[src/rtl/debug_module_if.sv]
// debug_module_if: DMI, hart-control and abstract-access signals of the Debug Module.
interface debug_module_if;
    logic        dmi_start;
    logic        dmi_finish;
    logic [1:0]  dmi_op;
    logic [6:0]  dmi_address;
    logic [31:0] dmi_data_i;
    logic [31:0] dmi_data_o;
    logic        hart_halt_req;
    logic        hart_resume_req;
    logic        hart_halted;
    logic        hart_resume_ack;
    logic        ndmreset;
    logic        ar_req;
    logic        ar_write;
    logic [4:0]  ar_regno;
    logic [31:0] ar_wdata;
    logic [31:0] ar_rdata;
    logic        ar_ack;

    modport slave (
        input  dmi_start, dmi_op, dmi_address, dmi_data_i, hart_halted, hart_resume_ack, ar_rdata, ar_ack,
        output dmi_finish, dmi_data_o, hart_halt_req, hart_resume_req, ndmreset, ar_req, ar_write, ar_regno, ar_wdata
    );

    modport master (
        output dmi_start, dmi_op, dmi_address, dmi_data_i, hart_halted, hart_resume_ack, ar_rdata, ar_ack,
        input  dmi_finish, dmi_data_o, hart_halt_req, hart_resume_req, ndmreset, ar_req, ar_write, ar_regno, ar_wdata
    );
endinterface

[src/rtl/debug_module.sv]
// debug_module: single-hart RISC-V Debug Module turning DMI accesses into halt/resume and abstract GPR access.
// Define DM_AR_TIMEOUT_EN to add a watchdog that aborts abstract accesses after TIMEOUT_CYCLES.
module debug_module #(
    parameter int TIMEOUT_CYCLES = 256
) (
    input logic           clk,
    input logic           rst_n,
    debug_module_if.slave bus
);
    typedef enum logic [1:0] {IDLE, DECODE, RESP} dmi_state_t;
    typedef enum logic {AIDLE, AREQ} ar_state_t;

    dmi_state_t  r_dmi_state, w_dmi_next;
    ar_state_t   r_ar_state, w_ar_next;
    logic [1:0]  r_op;
    logic [6:0]  r_addr;
    logic [31:0] r_wdata, r_rdata, r_data0, r_ar_wdata, w_rmux, w_data0_next;
    logic [2:0]  r_cmderr, w_cmderr_next;
    logic [4:0]  r_ar_regno;
    logic        r_haltreq, r_ndmreset, r_dmactive, r_resume_req, r_resumeack, r_ar_write;
    logic        w_dec, w_wr, w_wr_dmc, w_wr_d0, w_wr_acs, w_wr_cmd;
    logic        w_active, w_busy, w_ack, w_bad, w_launch, w_resume_set, w_tmo;

    assign w_dec        = r_dmi_state == DECODE;
    assign w_wr         = w_dec && r_op == 2'd2;
    assign w_wr_dmc     = w_wr && r_addr == 7'h10;
    assign w_wr_d0      = w_wr && r_addr == 7'h04;
    assign w_wr_acs     = w_wr && r_addr == 7'h16;
    assign w_wr_cmd     = w_wr && r_addr == 7'h17;
    // dmactive written in this cycle takes effect together with the other dmcontrol bits
    assign w_active     = w_wr_dmc ? r_wdata[0] : r_dmactive;
    assign w_busy       = r_ar_state == AREQ;
    assign w_ack        = w_busy && bus.ar_ack;
    assign w_bad        = r_wdata[31:24] != 8'd0 || r_wdata[22:20] != 3'd2 || (r_wdata[17] && r_wdata[15:5] != 11'h080);
    assign w_launch     = w_wr_cmd && r_cmderr == 3'd0 && !w_busy && !w_bad && bus.hart_halted && r_wdata[17];
    assign w_resume_set = w_wr_dmc && r_wdata[30] && !r_wdata[31];

`ifdef DM_AR_TIMEOUT_EN
    localparam int CW = $clog2(TIMEOUT_CYCLES) + 1;
    logic [CW-1:0] r_cnt;
    always_ff @(posedge clk or negedge rst_n)
        if (!rst_n) r_cnt <= '0;
        else r_cnt <= (w_busy && !w_ack && w_active) ? r_cnt + 1'b1 : '0;
    assign w_tmo = w_busy && !bus.ar_ack && r_cnt == CW'(TIMEOUT_CYCLES - 1);
`else
    // no watchdog: the expression is constant false
    assign w_tmo = TIMEOUT_CYCLES < 0;
`endif

    always_comb begin
        w_rmux = 32'h0;
        case (r_addr)
            7'h04:   w_rmux = r_data0;
            7'h10:   w_rmux = {r_haltreq, 29'h0, r_ndmreset, r_dmactive};
            7'h11:   w_rmux = {14'h0, {2{r_resumeack}}, 4'h0, {2{!bus.hart_halted}}, {2{bus.hart_halted}}, 8'h82};
            7'h16:   w_rmux = {19'h0, w_busy, 1'b0, r_cmderr, 8'h01};
            default: w_rmux = 32'h0;
        endcase
    end

    always_comb begin
        w_cmderr_next = r_cmderr;
        if (w_wr_acs) w_cmderr_next = r_cmderr & ~r_wdata[10:8];
        if (w_wr_d0 && w_busy && r_cmderr == 3'd0) w_cmderr_next = 3'd1;
        if (w_wr_cmd && r_cmderr == 3'd0)
            w_cmderr_next = w_busy ? 3'd1 : w_bad ? 3'd2 : !bus.hart_halted ? 3'd4 : 3'd0;
        if (w_tmo) w_cmderr_next = 3'd3;
    end

    // a coinciding ar_ack capture wins over a DMI data0 write, which busy drops anyway
    assign w_data0_next = (w_ack && !r_ar_write) ? bus.ar_rdata : (w_wr_d0 && !w_busy) ? r_wdata : r_data0;

    always_comb begin
        w_dmi_next = IDLE;
        case (r_dmi_state)
            IDLE:    w_dmi_next = bus.dmi_start ? DECODE : IDLE;
            DECODE:  w_dmi_next = RESP;
            default: w_dmi_next = IDLE;
        endcase
        w_ar_next = w_busy ? ((w_ack || w_tmo) ? AIDLE : AREQ) : (w_launch ? AREQ : AIDLE);
        if (!w_active) w_ar_next = AIDLE;
    end

    always_ff @(posedge clk or negedge rst_n)
        if (!rst_n) begin
            r_dmi_state <= IDLE;
            r_ar_state  <= AIDLE;
        end else begin
            r_dmi_state <= w_dmi_next;
            r_ar_state  <= w_ar_next;
        end

    always_ff @(posedge clk or negedge rst_n)
        if (!rst_n) begin
            r_op    <= 2'd0;
            r_addr  <= 7'd0;
            r_wdata <= 32'h0;
            r_rdata <= 32'h0;
        end else begin
            if (r_dmi_state == IDLE && bus.dmi_start) begin
                r_op    <= bus.dmi_op;
                r_addr  <= bus.dmi_address;
                r_wdata <= bus.dmi_data_i;
            end
            if (w_dec) r_rdata <= r_op == 2'd1 ? w_rmux : 32'h0;
        end

    always_ff @(posedge clk or negedge rst_n)
        if (!rst_n) begin
            r_dmactive   <= 1'b0;
            r_haltreq    <= 1'b0;
            r_ndmreset   <= 1'b0;
            r_resume_req <= 1'b0;
            r_resumeack  <= 1'b0;
            r_data0      <= 32'h0;
            r_cmderr     <= 3'd0;
            r_ar_write   <= 1'b0;
            r_ar_regno   <= 5'd0;
            r_ar_wdata   <= 32'h0;
        end else if (!w_active) begin
            r_dmactive   <= 1'b0;
            r_haltreq    <= 1'b0;
            r_ndmreset   <= 1'b0;
            r_resume_req <= 1'b0;
            r_resumeack  <= 1'b0;
            r_data0      <= 32'h0;
            r_cmderr     <= 3'd0;
            r_ar_write   <= 1'b0;
            r_ar_regno   <= 5'd0;
            r_ar_wdata   <= 32'h0;
        end else begin
            r_dmactive <= 1'b1;
            if (w_wr_dmc) begin
                r_haltreq  <= r_wdata[31];
                r_ndmreset <= r_wdata[1];
            end
            r_resume_req <= w_resume_set ? 1'b1 : bus.hart_resume_ack ? 1'b0 : r_resume_req;
            r_resumeack  <= w_resume_set ? 1'b0 : bus.hart_resume_ack ? 1'b1 : r_resumeack;
            r_data0      <= w_data0_next;
            r_cmderr     <= w_cmderr_next;
            if (w_launch) begin
                r_ar_write <= r_wdata[16];
                r_ar_regno <= r_wdata[4:0];
                r_ar_wdata <= r_data0;
            end
        end

    assign bus.dmi_finish      = r_dmi_state == RESP;
    assign bus.dmi_data_o      = r_rdata;
    assign bus.hart_halt_req   = r_haltreq;
    assign bus.hart_resume_req = r_resume_req;
    assign bus.ndmreset        = r_ndmreset;
    assign bus.ar_req          = w_busy;
    assign bus.ar_write        = r_ar_write;
    assign bus.ar_regno        = r_ar_regno;
    assign bus.ar_wdata        = r_ar_wdata;
endmodule

[src/flat_wrapper.sv]
// flat-port wrapper written by rule: the top's interface ports become plain ports
module debug_module_flat 
#(
    parameter int TIMEOUT_CYCLES = 256
)
  (clk, rst_n, bus_dmi_start, bus_dmi_op, bus_dmi_address, bus_dmi_data_i, bus_hart_halted, bus_hart_resume_ack, bus_ar_rdata, bus_ar_ack, bus_dmi_finish, bus_dmi_data_o, bus_hart_halt_req, bus_hart_resume_req, bus_ndmreset, bus_ar_req, bus_ar_write, bus_ar_regno, bus_ar_wdata);
  debug_module_if bus_i ();
  input logic clk;
  input logic rst_n;
  input wire logic [$bits(bus_i.dmi_start)-1:0] bus_dmi_start;
  input wire logic [$bits(bus_i.dmi_op)-1:0] bus_dmi_op;
  input wire logic [$bits(bus_i.dmi_address)-1:0] bus_dmi_address;
  input wire logic [$bits(bus_i.dmi_data_i)-1:0] bus_dmi_data_i;
  input wire logic [$bits(bus_i.hart_halted)-1:0] bus_hart_halted;
  input wire logic [$bits(bus_i.hart_resume_ack)-1:0] bus_hart_resume_ack;
  input wire logic [$bits(bus_i.ar_rdata)-1:0] bus_ar_rdata;
  input wire logic [$bits(bus_i.ar_ack)-1:0] bus_ar_ack;
  output wire logic [$bits(bus_i.dmi_finish)-1:0] bus_dmi_finish;
  output wire logic [$bits(bus_i.dmi_data_o)-1:0] bus_dmi_data_o;
  output wire logic [$bits(bus_i.hart_halt_req)-1:0] bus_hart_halt_req;
  output wire logic [$bits(bus_i.hart_resume_req)-1:0] bus_hart_resume_req;
  output wire logic [$bits(bus_i.ndmreset)-1:0] bus_ndmreset;
  output wire logic [$bits(bus_i.ar_req)-1:0] bus_ar_req;
  output wire logic [$bits(bus_i.ar_write)-1:0] bus_ar_write;
  output wire logic [$bits(bus_i.ar_regno)-1:0] bus_ar_regno;
  output wire logic [$bits(bus_i.ar_wdata)-1:0] bus_ar_wdata;
  assign bus_i.dmi_start = bus_dmi_start;
  assign bus_i.dmi_op = bus_dmi_op;
  assign bus_i.dmi_address = bus_dmi_address;
  assign bus_i.dmi_data_i = bus_dmi_data_i;
  assign bus_i.hart_halted = bus_hart_halted;
  assign bus_i.hart_resume_ack = bus_hart_resume_ack;
  assign bus_i.ar_rdata = bus_ar_rdata;
  assign bus_i.ar_ack = bus_ar_ack;
  assign bus_dmi_finish = bus_i.dmi_finish;
  assign bus_dmi_data_o = bus_i.dmi_data_o;
  assign bus_hart_halt_req = bus_i.hart_halt_req;
  assign bus_hart_resume_req = bus_i.hart_resume_req;
  assign bus_ndmreset = bus_i.ndmreset;
  assign bus_ar_req = bus_i.ar_req;
  assign bus_ar_write = bus_i.ar_write;
  assign bus_ar_regno = bus_i.ar_regno;
  assign bus_ar_wdata = bus_i.ar_wdata;
  debug_module #(.TIMEOUT_CYCLES(TIMEOUT_CYCLES)) u_core (.clk(clk), .rst_n(rst_n), .bus(bus_i));
endmodule
[config.mk]
export PLATFORM = ihp-sg13g2
export DESIGN_NAME = debug_module_flat
export DESIGN_NICKNAME = d
export VERILOG_FILES = /design/src/rtl/debug_module_if.sv /design/src/rtl/debug_module.sv /design/src/flat_wrapper.sv
export SDC_FILE = /design/constraint.sdc
export NUM_CORES = 1
export LEC_CHECK = 0
export ABC_CLOCK_PERIOD_IN_PS = 4550
export BUFFER_PORTS_ARGS = -buffer_cell sg13g2_buf_4
export CORE_MARGIN = 30
export CORE_UTILIZATION = 50
export DETAILED_ROUTE_END_ITERATION = 7
export PLACE_DENSITY = 0.83
export SLEW_MARGIN = 10
export SYNTH_ARGS = -nofsm -noshare
export SYNTH_HDL_FRONTEND = slang
export SYNTH_SLANG_ARGS = --single-unit
[constraint.sdc]
create_clock -name clk -period 4.55 [get_ports clk]
set_clock_uncertainty 0.2 [all_clocks]
set_input_delay 0 -clock clk [delete_from_list [all_inputs] [get_ports clk]]
set_output_delay 0 -clock clk [all_outputs]
set_load 0.02 [all_outputs]
[ihp-sg13g2_excerpts/config.mk]
# Some lines of ihp-sg13g2/config.mk
# The design's config.mk overrides what is set with ?=.
export DONT_USE_CELLS += \
sg13g2_lgcp_1 \
sg13g2_sighold \
sg13g2_slgcp_1 \
sg13g2_dfrbp_2
export MIN_ROUTING_LAYER    ?= Metal2
export MAX_ROUTING_LAYER    ?= Metal5
[ihp-sg13g2_excerpts/tech.lef]
# Some lines of ihp-sg13g2/lef/sg13g2_tech.lef
LAYER Metal2
  TYPE ROUTING ;
  DIRECTION VERTICAL ;
  PITCH 0.48 ;
  WIDTH 0.20 ;
END Metal2
LAYER Metal3
  TYPE ROUTING ;
  DIRECTION HORIZONTAL ;
  PITCH 0.42 ;
  WIDTH 0.20 ;
END Metal3
LAYER Metal4
  TYPE ROUTING ;
  DIRECTION VERTICAL ;
  PITCH 0.48 ;
  WIDTH 0.20 ;
END Metal4
LAYER Metal5
  TYPE ROUTING ;
  DIRECTION HORIZONTAL ;
  PITCH 0.42 ;
  WIDTH 0.20 ;
END Metal5
# Some lines of ihp-sg13g2/lef/sg13g2_stdcell.lef
SITE CoreSite
  CLASS CORE ;
  SIZE 0.48 BY 3.78 ;
END CoreSite
[ihp-sg13g2_excerpts/setRC.tcl]
# Some lines of ihp-sg13g2/setRC.tcl
# kohm/um and pF/um, for estimates until the routed wires are extracted.
set_layer_rc -layer Metal2 -resistance 2.53519E-03 -capacitance 1.69121E-04
set_layer_rc -layer Metal3 -resistance 1.54329E-03 -capacitance 1.82832E-04
set_layer_rc -layer Metal4 -resistance 6.31424E-04 -capacitance 1.66454E-04
set_layer_rc -layer Metal5 -resistance 6.84051E-04 -capacitance 8.57431E-05
set_wire_rc -signal -resistance 2.07259E-03 -capacitance 1.73072E-04
set_wire_rc -clock -resistance 2.48603E-03 -capacitance 1.44812E-04
[ihp-sg13g2_excerpts/cells.lib]
/* Parts of the Liberty data used for synthesis and timing (excerpt, values as in the source).
   Cells: for some kinds of gate, the type with the most total area after synthesis. Some cells of
   the worst setup path after layout are included. Some of that path's arcs have their delay table,
   with only the index points near the path's slews and loads. Everything else is left out. */
/* ihp-sg13g2/lib/sg13g2_stdcell_typ_1p20V_25C.lib */
library (sg13g2_stdcell_typ_1p20V_25C) {
  delay_model : table_lookup;
  capacitive_load_unit (1,pf);
  leakage_power_unit : "1pW";
  time_unit : "1ns";
  voltage_unit : "1V";
  input_threshold_pct_fall : 50;
  input_threshold_pct_rise : 50;
  nom_temperature : 25;
  nom_voltage : 1.2;
  output_threshold_pct_fall : 50;
  output_threshold_pct_rise : 50;
  slew_lower_threshold_pct_fall : 20;
  slew_lower_threshold_pct_rise : 20;
  slew_upper_threshold_pct_fall : 80;
  slew_upper_threshold_pct_rise : 80;
  operating_conditions (sg13g2_stdcell_typ_1p20V_25C) {
    process : 1;
    temperature : 25;
    voltage : 1.2;
  }
  lu_table_template (TIMING_DELAY_7x7ds1) {
    variable_1 : input_net_transition;
    variable_2 : total_output_net_capacitance;
  }
  cell (sg13g2_and2_1) {
    area : 9.072;
    pin (X) {
      direction : "output";
      function : "(A*B)";
      timing () {
        related_pin : "A";
        timing_sense : positive_unate;
        timing_type : combinational;
        cell_rise (TIMING_DELAY_7x7ds1) {
          index_1 ("0.0186, 0.0966");
          index_2 ("0.001, 0.0234, 0.039");
          values ( \
            "0.0662975, 0.135082, 0.178785", \
            "0.0984872, 0.168245, 0.211872" \
          );
        }
      }
    }
    pin (A) {
      direction : "input";
      capacitance : 0.00254256;
    }
    pin (B) {
      direction : "input";
      capacitance : 0.00253612;
    }
  }
  cell (sg13g2_dfrbpq_1) {
    area : 48.9888;
    cell_leakage_power : 510.516;
    pin (Q) {
      direction : "output";
      function : "IQ";
      timing () {
        related_pin : "CLK";
        timing_sense : non_unate;
        timing_type : rising_edge;
        cell_rise (TIMING_DELAY_7x7ds1) {
          index_1 ("0.0186, 0.0966");
          index_2 ("0.001, 0.0234");
          values ( \
            "0.156312, 0.221556", \
            "0.193883, 0.259702" \
          );
        }
      }
    }
    pin (CLK) {
      direction : "input";
      capacitance : 0.00276968;
    }
    pin (D) {
      direction : "input";
      capacitance : 0.00141962;
    }
    pin (RESET_B) {
      direction : "input";
      capacitance : 0.00508666;
    }
    ff (IQ,IQN) {
      clear : "RESET_B'";
      clocked_on : "CLK";
      next_state : "D";
    }
  }
  cell (sg13g2_dlygate4sd3_1) {
    area : 16.3296;
    pin (X) {
      direction : "output";
      function : "A";
      timing () {
        related_pin : "A";
        timing_sense : positive_unate;
        timing_type : combinational;
        cell_fall (TIMING_DELAY_7x7ds1) {
          index_1 ("0.0186, 0.0966, 0.174");
          index_2 ("0.001, 0.0234, 0.039");
          values ( \
            "0.35893, 0.437052, 0.476526", \
            "0.402075, 0.480173, 0.51913", \
            "0.438218, 0.516379, 0.555918" \
          );
        }
      }
    }
    pin (A) {
      direction : "input";
      capacitance : 0.00150175;
    }
  }
  cell (sg13g2_mux2_1) {
    area : 18.144;
    cell_leakage_power : 246.339;
    pin (X) {
      direction : "output";
      function : "(!S*A0)+(S*A1)";
    }
    pin (A0) {
      direction : "input";
      capacitance : 0.00278055;
    }
    pin (A1) {
      direction : "input";
      capacitance : 0.00288461;
    }
    pin (S) {
      direction : "input";
      capacitance : 0.00505031;
    }
  }
  cell (sg13g2_nand2b_1) {
    area : 9.072;
    pin (Y) {
      direction : "output";
      function : "!(!A_N*B)";
      timing () {
        related_pin : "B";
        timing_sense : negative_unate;
        timing_type : combinational;
        cell_fall (TIMING_DELAY_7x7ds1) {
          index_1 ("0.0186, 0.0966");
          index_2 ("0.0234, 0.039, 0.0648");
          values ( \
            "0.132506, 0.196462, 0.302053", \
            "0.167966, 0.232847, 0.338875" \
          );
        }
      }
    }
    pin (A_N) {
      direction : "input";
      capacitance : 0.00224218;
    }
    pin (B) {
      direction : "input";
      capacitance : 0.00302537;
    }
  }
  cell (sg13g2_nor4_2) {
    area : 21.7728;
    cell_leakage_power : 199.535;
    pin (Y) {
      direction : "output";
      function : "!(A+B+C+D)";
      timing () {
        related_pin : "A";
        timing_sense : negative_unate;
        timing_type : combinational;
        cell_fall (TIMING_DELAY_7x7ds1) {
          index_1 ("0.174, 0.3294");
          index_2 ("0.001, 0.0468");
          values ( \
            "0.0820734, 0.169756", \
            "0.110979, 0.227688" \
          );
        }
      }
    }
    pin (A) {
      direction : "input";
      capacitance : 0.00575888;
    }
    pin (B) {
      direction : "input";
      capacitance : 0.00571716;
    }
    pin (C) {
      direction : "input";
      capacitance : 0.00567206;
    }
    pin (D) {
      direction : "input";
      capacitance : 0.00553397;
    }
  }
  cell (sg13g2_o21ai_1) {
    area : 9.072;
    cell_leakage_power : 126.64;
    pin (Y) {
      direction : "output";
      function : "!((A1+A2)*B1)";
    }
    pin (A1) {
      direction : "input";
      capacitance : 0.00337155;
    }
    pin (A2) {
      direction : "input";
      capacitance : 0.0033406;
    }
    pin (B1) {
      direction : "input";
      capacitance : 0.00320963;
    }
  }
}
# The excerpt's cells in the synthesized netlist
# synth_cell_usage
cell_type	count	total_area_um2
dfrbpq_1	154	7544.3
nor4_2	33	718.5
mux2_1	39	707.6
o21ai_1	55	499.0
and2_1	4	36.3
nand2b_1	3	27.2
types not in the excerpt (26)	376	3794.6
total	664	13327.5

# Worst setup path after layout, arc by arc
# Extracted parasitics: loads include the wires, and delays are computed at the effective capacitance, not at the whole load.
# layout_launch
path_kind	reg2reg
launch_clock_arrival_ns	0.3678
# layout_arcs
cell_type	pins	edge_in_out	input_wire_delay_ns	in_slew_ns	fanout	load_pF	arc_delay_ns	out_arrival_ns
dfrbpq_1	CLK to Q	rise to rise	0.0000	0.0274	3	0.0158	0.2035	0.5713
nand2b_1	B to Y	rise to fall	0.0003	0.0722	6	0.0286	0.1782	0.7498
inv_2	A to Y	fall to rise	0.0002	0.1725	5	0.0211	0.0929	0.8428
and2_1	A to X	rise to rise	0.0003	0.0760	4	0.0248	0.1634	1.0065
nand3b_1	B to Y	rise to fall	0.0001	0.1093	7	0.0316	0.2804	1.2870
mux2_2	S to X	fall to rise	0.0003	0.2787	7	0.0441	0.2741	1.5613
buf_1	A to X	rise to rise	0.0014	0.1083	6	0.0363	0.1882	1.7509
buf_1	A to X	rise to rise	0.0004	0.1534	5	0.0352	0.1977	1.9490
buf_1	A to X	rise to rise	0.0002	0.1494	8	0.0497	0.2369	2.1861
nor4_2	A to Y	rise to fall	0.0006	0.2073	1	0.0021	0.0904	2.2771
dlygate4sd3_1	A to X	fall to fall	0.0000	0.0585	1	0.0019	0.3842	2.6613
# layout_path_end
t_arrival_ns	2.6613
required_time_ns	4.6048
slack_ns	1.9435

==> out/qor.yml <==
outcome:
  status: "finished, violations left"
  violations: "max-fanout violations"
floorplan:
  initial_core_util_pct: 50.4
  fp.dieH_um: 223
  rows: 43
  ios: 154
  core-area_mm2: 0.0264
  die_area_mm2: 0.0498
  fp.dieW_um: 223
  tap_cells: 0
synthesis:
  synth_top_area_share_pct: 56.6
  synth.distinct_cells: 32
  postSynthCellCount: 664
  yosysSeqAreaShare_pct: 56.6
  yosys.cell_count.top_type: "dfrbpq_1"
  syn_avg_cell_area_um2: 20.1
  syn_area_mm2: 0.0133
  synth_flop_cell: "dfrbpq_1"
  yosys_warnings: 1
  synth_area_leaders: "dfrbpq_1, nor4_2, mux2_1"
  synth_area_leader_cell: "dfrbpq_1"
  netlist_top_cells_count: "dfrbpq_1, nor3_1, o21ai_1, nand3_1, nor2_1"
  ys_ff_latch: 154
  syn_nets: 743
drt:
  dr_total_vias: 6877
  drtIter0Drc: 709
  drt-pass1-iter-count: 4
  wirelength_mm: 37.2
  post_drt_wl_per_cell_um: 36.6
  remaining_drc_errors: 0
  via_per_inst: 6.77
  ant_nets: 0
worst_setup_path:
  cp.arrival_ns: 2.66
  worstSetupPathType: "flop to flop"
  cp_top_family: "buffers and inverters"
  endpoint_kind: "flop"
  crit_path_frequent_cell: "buf_1"
  crit_slowest_cell: "dlygate4sd3_1"
  cp_cell_sequence: "nand2b_1 > inv_2 > and2_1 > nand3b_1 > mux2_2 > buf_1 > buf_1 > buf_1 > nor4_2 > dlygate4sd3_1"
  cp_max_fo: 8
  startpoint_type: "flop"
  crit_required_ns: 4.60
  r2r_slack_ns: 1.94
  max_stage_delay_ns: 0.38
  cp_num_buf_inv: 5
timing:
  fin_tns_setup_ns: 0
  tightest_slew_ns: 0.877
  max_freq_ghz: 0.384
  period_share_pct: 57.3
  drv_fanout: 1
  relSlewSlack_pct: 65.0
  report.final.slew_viol_count: 0
  whs_ns: 0.0102
  hold_viol_final: 0
  rsz0062_at_grt: "false"
  min_period_ns: 2.61
  setup_violations: 0
global_route:
  grt_max_degree: 17
  grt_pass1_wl_mm: 55.4
  grt_overflow: 0
  track_usage_pct: 9.80
  grt_antenna_before_repair: 0
  grt_pass1_vias: 6934
clocking:
  cts_num_sinks: 154
  cts.htree.levels: 5
  clockBufferDepth: 3
  cts_root_buffer: "buf_8"
  clk_latency_ns: 0.37
  clkTransAtPathRegs_ns: 0.03
  tritoncts: "done"
  cts_buffers: 49
  cts_setup_buffers: 0
final_layout:
  multi_input_area_mm2: 0.00476
  fillCellCount: 1056
  antenna_cells: 0
  drive_above_1_share_pct: 26.5
  seqCellArea_mm2: 0.00754
  finalInstanceArea_mm2: 0.0188
  layout-area-overhead-vs-synth_pct: 40.8
  final_nets: 1091
place:
  hpwlAfterDp_mm: 24.6
  io_buffers: 153
  dpl_cell_area_mm2: 0.0153
  routabilityCongestion: 0.531
power_and_ir_drop:
  powerDensity_mw_per_mm2: 204
  p_leak_nw: 675
  totalPowerFinal_mw: 3.83
  vdd_drop_max_mv: 3.48
run:
  maxCapViolations: 0
min_path:
  worstHoldPathType: "primary input to flop"
[through the flow]
stage	instances	util, %	setup slack, ns
2_1_floorplan	664	-	3.04
3_3_place_gp	846	58.0	2.17
3_5_place_dp	846	58.0	2.09
4_1_cts	1016	70.9	2.02
5_1_grt	1016	70.9	1.82
6_report	1016	70.9	1.94
[final timing paths]
path | start | end | cells after the start
worst max-delay path | u_core.r_dmi_state[0] | u_core.r_data0[2] | 10
worst min-delay path | bus_dmi_data_i[30] | u_core.r_wdata[30] | 3
worst max register to register | u_core.r_dmi_state[0] | u_core.r_data0[2] | 10
worst min register to register | u_core.bus.dmi_data_o[12] | u_core.bus.dmi_data_o[12] | 2
max in group asynchronous | rst_n | u_core.r_addr[3] | 7
min in group asynchronous | rst_n | u_core.r_data0[29] | 3
[area by class of cell]
class	instances	area share, %
Sequential cell	154	40.2
Multi-Input combinational cell	419	25.4
Timing Repair Buffer	358	25.3
Clock buffer	49	8.02
Inverter	30	0.880
Clock inverter	6	0.174
[worst register-to-register path: stages (launching register included)]
cell           delay [ns]
dfrbpq_1             0.20
nand2b_1             0.18
inv_2                0.09
and2_1               0.16
nand3b_1             0.28
mux2_2               0.27
buf_1                0.19
buf_1                0.20
buf_1                0.24
nor4_2               0.09
dlygate4sd3_1        0.38
[placed cells by master (no fill, tap or decap)]
master | synthesis | layout
and4_1 | 2 | 2
o21ai_1 | 55 | 55
and2_1 | 4 | 4
nand2_1 | 19 | 19
buf_1 | 34 | 90
buf_8 | 4 | 33
dfrbpq_1 | 154 | 154
a221oi_1 | 3 | 3
a21oi_1 | 16 | 16
nor4_2 | 33 | 33
nor3_1 | 68 | 68
a21oi_2 | 30 | 30
or4_1 | 2 | 2
nand3b_1 | 3 | 3
nor3_2 | 1 | 1
or2_1 | 3 | 3
nand3_1 | 48 | 48
nand4_1 | 4 | 4
nor2_1 | 43 | 43
buf_16 | 8 | 16
nor2b_1 | 8 | 8
a21o_1 | 1 | 1
a22oi_1 | 29 | 29
dlygate4sd3_1 | 0 | 115
nand2b_1 | 3 | 3
inv_1 | 29 | 35
nor4_1 | 3 | 3
inv_2 | 1 | 1
mux2_1 | 39 | 39
mux2_2 | 1 | 1
buf_4 | 3 | 153
nor2_2 | 1 | 1
[what timing repair did]
item | CTS | global route
hold endpoints to repair | 107 | 0
hold buffers | 115 | 0
resized for setup | 0 | 0
[registers in the layout, summed over array words and instances (netlist names)]
signal and count:
u_core.bus.dmi_data_o 32, u_core.r_cmderr 3, u_core.r_resumeack 1, u_core.bus.ar_write 1, u_core.r_op 2, u_core.bus.ndmreset 1
u_core.bus.ar_regno 5, u_core.bus.ar_wdata 32, u_core.r_dmi_state 2, u_core.r_addr 7, u_core.bus.hart_halt_req 1, u_core.bus.hart_resume_req 1
u_core.r_dmactive 1, u_core.r_data0 32, u_core.r_wdata 32, u_core.bus.ar_req 1
[cell families (layout without fill, tap and decap cells)]
logic type	count (synthesis)	count (layout)	synth area share (%)
compound gates	134	134	10.9
buf+inv	91	443	7.66
flops	154	154	56.6
mux	40	40	5.46
simple gates	245	245	19.4
[power breakdown]
| group | internal (mW) | switching, mW |
|---|---|---|
| Sequential | 1.95 | 0.0621 |
| Clock | 1.05 | 0.483 |
| Combinational | 0.169 | 0.115 |
| Total | 3.17 | 0.660 |
[routing by layer]
layer | share of wire, % | up-vias | GRT usage (%) | wire (um)
Metal5 | 0.097 | - | 0 | 36
Metal4 | 8.3 | 6 | 1.35 | 3090
Metal3 | 41 | 382 | 14.1 | 15300
Metal2 | 50 | 3286 | 25.1 | 18700
Metal1 | - | 3203 | - | -
Power figures use the tool's default switching activity.
